`src/rtl/debounce_multi.sv`:
```
// debounce_multi: parametrised multi-channel debouncer.
// Each channel has a SYNC_STAGES-deep synchroniser feeding a saturating
// stability counter. The counter advances only on the tick sample enable.
// A channel's debounced output takes the new level only after STABLE_CYCLES
// consecutive ticks in which the synchronised input disagrees with it.
// Rising and falling edges are debounced in the same way.
// Configuration macro: DEBOUNCE_EDGE_EN. When it is defined, rise/fall are
// registered one-clock pulses. When it is not defined, rise/fall are tied
// to 0 and the edge registers are not built.
module debounce_multi #(
    parameter int CHANNELS      = 4,
    parameter int SYNC_STAGES   = 2,
    parameter int STABLE_CYCLES = 16,
    parameter bit INIT_LEVEL    = 1'b0
) (
    input  logic                clk,
    input  logic                clr,
    input  logic                tick,
    input  logic [CHANNELS-1:0] inp,
    output logic [CHANNELS-1:0] outp,
    output logic [CHANNELS-1:0] rise,
    output logic [CHANNELS-1:0] fall
);

    localparam int CNT_W = (STABLE_CYCLES > 1) ? $clog2(STABLE_CYCLES) : 1;
    localparam logic [CNT_W-1:0]    CNT_LAST = CNT_W'(STABLE_CYCLES - 1);
    localparam logic [CHANNELS-1:0] INIT_VEC = {CHANNELS{INIT_LEVEL}};

    logic [SYNC_STAGES-1:0][CHANNELS-1:0] sync_q;
    logic [CHANNELS-1:0]                  s;
    logic [CHANNELS-1:0][CNT_W-1:0]       cnt_q;
    logic [CHANNELS-1:0][CNT_W-1:0]       cnt_d;
    logic [CHANNELS-1:0]                  outp_q;
    logic [CHANNELS-1:0]                  outp_d;

    // Synchroniser chain: shifts on every clock, independent of tick.
    always_ff @(posedge clk or posedge clr) begin
        // NOTE: sequential state uses non-blocking assignments so every flop samples pre-edge values.
        if (clr) begin
            sync_q <= {SYNC_STAGES{INIT_VEC}};
        end else begin
            sync_q <= {sync_q[SYNC_STAGES-2:0], inp};
        end
    end

    assign s = sync_q[SYNC_STAGES-1];

    // Next-state logic: count consecutive mismatching ticks and accept the new level on the last one.
    always_comb begin
        // NOTE: every combinational output gets a default first so no path leaves it unassigned (no latch).
        cnt_d  = cnt_q;
        outp_d = outp_q;
        if (tick) begin
            for (int ch = 0; ch < CHANNELS; ch++) begin
                if (s[ch] == outp_q[ch]) begin
                    cnt_d[ch] = '0;
                end else if (cnt_q[ch] == CNT_LAST) begin
                    outp_d[ch] = s[ch];
                    cnt_d[ch]  = '0;
                end else begin
                    cnt_d[ch] = cnt_q[ch] + CNT_W'(1);
                end
            end
        end
    end

    // Stability counters and debounced levels. Reset discards any partial count.
    always_ff @(posedge clk or posedge clr) begin
        if (clr) begin
            cnt_q  <= '0;
            outp_q <= INIT_VEC;
        end else begin
            cnt_q  <= cnt_d;
            outp_q <= outp_d;
        end
    end

    assign outp = outp_q;

`ifdef DEBOUNCE_EDGE_EN
    logic [CHANNELS-1:0] rise_q;
    logic [CHANNELS-1:0] fall_q;

    // Edge pulses: registered together with outp, so each pulse lines up with the clock in which outp changes.
    always_ff @(posedge clk or posedge clr) begin
        if (clr) begin
            rise_q <= '0;
            fall_q <= '0;
        end else begin
            rise_q <= outp_d & ~outp_q;
            fall_q <= ~outp_d & outp_q;
        end
    end

    assign rise = rise_q;
    assign fall = fall_q;
`else
    assign rise = '0;
    assign fall = '0;
`endif

endmodule

```
`config.mk`:
```
export PLATFORM = asap7
export DESIGN_NAME = debounce_multi
export DESIGN_NICKNAME = d
export VERILOG_FILES = /design/src/rtl/debounce_multi.sv
export SDC_FILE = /design/constraint.sdc
export NUM_CORES = 1
export LEC_CHECK = 0
export BUFFER_PORTS_ARGS = -buffer_cell BUFx2_ASAP7_75t_R
export CAP_MARGIN = 10
export CORE_MARGIN = 2
export CORE_UTILIZATION = 47
export CORNER = BC
export DETAILED_ROUTE_END_ITERATION = 8
export PLACE_DENSITY = 0.76
export SYNTH_ARGS = -nofsm -noshare
export SYNTH_HDL_FRONTEND = slang
export SYNTH_SLANG_ARGS = --single-unit
```
`constraint.sdc`:
```
# times in ps, capacitances in fF
create_clock -name clk -period 210 [get_ports clk]
set_input_delay 21 -clock clk [delete_from_list [all_inputs] [get_ports clk]]
set_output_delay 21 -clock clk [all_outputs]
set_load 0.5 [all_outputs]
```
==> run metrics <==
dpl ws=about 56 ps; hold depth=3; max incr delay on CP=57 ps; die height=10.5 µm; Seq/Total Area, Yosys=53.5%; post-route ant nets=0; Final #Nets=184; Combinational Power Share=21.4%; Residual DRC=0; most frequent cell after synthesis=DFFASRHQNx1; share of layout cells above drive strength 1=23.4%; Setup-failing EPs final=0; status=completed; Post-synth top flop=DFFASRHQNx1; hold_ws=around 3.5 ps; cell count of the worst reg-to-reg path=3; total gr overflow=0; hold path startpoint=inp[3]; Die Width=10.5 µm; total negative slack=0 ps; area leader, netlist=DFFASRHQNx1; R2R Setup Slk=73 ps; placed cell area=22.2 µm²; FF+latch area=10.6 µm²; router iterations before antenna repair=2; CP max-delay cell=DFFASRHQNx1; Unique masters post-synth=19; share of async-settable or async-resettable flops after synthesis=100%; Leakage=0.00967 µW; area taken by multi-input logic gates=6.81 µm²; CTS buffer count=3; Iteration-0 DRC Markers=40; Flop pwr share=57.5%; worst vdd ir=4030 µV; clock skew=3.65 ps; total global-route track usage=under 10%; maxcap violations=0; Pwr Density=15300 mW/mm²; Finished Cell Area=23.1 µm²; TritonCTS Sinks=28; Hold Path End=sync_q[3]; Max FO, Critical Path=5; crit path DAT=172 ps; first-pass GRT wire length=530 µm; CP required=245 ps; detailed placement HPWL=between 200 and 250 µm; type of origin of the critical path=flop; Post-Syn Area=19.8 µm²; fin crit share=65.4%; clock network power share=around a fifth; Final GP Congestion=between 0.4 and 0.5; Final Hold Fails=0; fillcell total=217; Syn Inst Count=roughly 130; Buffers & Inverters on Critical Path=0; largest net degree at the start of global routing=29; Core Box Area=39.9 µm²; H-tree lvl count=1; Period minus WS final=~140 ps; YS warnings=1; clock root buffer=BUFx2; Via density=5.75; Crit path max-delay family=flip-flops; RR Startpoint=cnt_q[13]; diode count=0; crit path launch=cnt_q[13]; Pint=231 µW; f_max=approximately 7.3 GHz; IO Pins=19; RSZ-0062 raised after global routing=false; I/O Buffers=10; RR Endpoint=cnt_q[15]; worst-path cell chain=OR4x1, OA211x2, AO21x2; die area=110 µm²; row cnt=23; top cells by area, synth=DFFASRHQNx1 54%, INVx1 5.5%, AND4x1 4.1%; CP Class=reg -> reg; via count=1270; synthesized area per cell=0.150 µm²; Worst setup EP type=flop; Sw Ratio=approximately a third; switching pwr=120 µW; Worst-Margin Slew=169 ps; Worst-path clk slew=31 ps; number of global-route vias before repair=1240; Post-CTS Setup Inserts=0; clk buf depth=2; initial core utilization=about half; final core utilization=57.8%; top-area cell type share of the netlist area=around 54%; Worst-Skew Late Latency=37 ps; Hold/Removal Path Class=in -> reg; Post-synth top cells=28 x DFFASRHQNx1, 25 x INVx1, 10 x BUFx2; wire length per cell=1.41 µm; Setup WS post-layout=about 73 ps; count of pins over their slew limit=0; Detailed Route WL=312 µm; CTS tree=done; Area growth syn-to-layout=16.2%; worst relative slew slack=47.3%; Seq cells post-synth=28
==> flip-flops by register name (all words and copies together), names as in the netlist <==
name    flops
outp        4
sync_q      4
cnt_q      16
s           4
==> layout make-up <==
cell class,count,share of cell area [%]
tie cells,36,6.83
inverters,26,5.12
flip-flops and latches,28,46.0
well taps,46,5.82
repair buffers,18,5.69
multi-input cells,64,29.5
clock buffers,3,0.949
==> routing by layer <==
| layer | global-route usage (%) | routed length, µm |
|---|---|---|
| M2 | 6.50 | 99 |
| M3 | 8.33 | 177 |
| M4 | 1.17 | 22 |
| M5 | 1.27 | 12 |
| M6 | 0 | 0 |
| M7 | 0 | 0 |
==> cell usage in the layout, fill, tap and decap left out <==
cell type	synthesis	layout
AND4x1	8	8
AND5x1	4	4
AO21x1	9	9
AO21x2	3	3
AO22x1	4	4
BUFx2	10	21
DFFASRHQNx1	28	28
INVx1	25	25
INVx4	1	1
NOR2x1	8	8
OA211x2	4	4
OA21x2	8	8
OAI21x1	4	4
OR4x1	8	8
TIEHIx1	1	28
TIELOx1	1	8
XOR2x2	4	4
==> logic make-up (layout without fill, tap and decap cells) <==
| group | after synthesis | in the layout | share of synthesized area (%) |
|---|---|---|---|
| DFF | 28 | 28 | 53.5 |
| buffers and inverters | 38 | 47 | 11.7 |
| and+or+nand+nor | 28 | 28 | 14.1 |
| AOI/OAI and AO/OA | 32 | 32 | 17.0 |
| xor gates and xnor gates | 4 | 4 | 3.24 |
| other | 2 | 36 | 0.441 |
==> worst max-delay path by stage <==
stage	end	slack, ps	cells after the start
after detailed placement	cnt_q[15]	56	5
after global placement	cnt_q[7]	59	5
final	cnt_q[15]	73	3
after CTS	cnt_q[15]	73	3
after global routing	outp[2]	71	2
after floorplan	cnt_q[11]	83	3
==> tightest hold or removal path, delay by kind of cell <==
family   cells  cell delay, ps
buf+inv      3              34
==> power by group through the flow <==
| stage | clock (µW) | combinational (µW) | sequential (µW) |
|---|---|---|---|
| after floorplan | 0 | 69.6 | 204 |
| after global placement | 0 | 69.3 | 206 |
| after detailed placement | 0 | 70.9 | 207 |
| after CTS | 76.7 | 74.6 | 202 |
| after global routing | 82.7 | 79.9 | 204 |
| final | 74.2 | 75.3 | 202 |
==> what timing repair did <==
item,CTS,global route
endpoints found under the setup margin,0,0
hold endpoints to repair,4,0
hold buffers,8,0
resized for setup,0,0
==> metrics by stage <==
| step | power (µW) | instances |
|---|---|---|
| floorplan | 274 | 166 |
| global placement | 275 | 210 |
| detailed placement | 278 | 210 |
| CTS | 353 | 221 |
| global route | 366 | 221 |
| finish | 352 | 221 |
(Power assumes the default switching activity.)
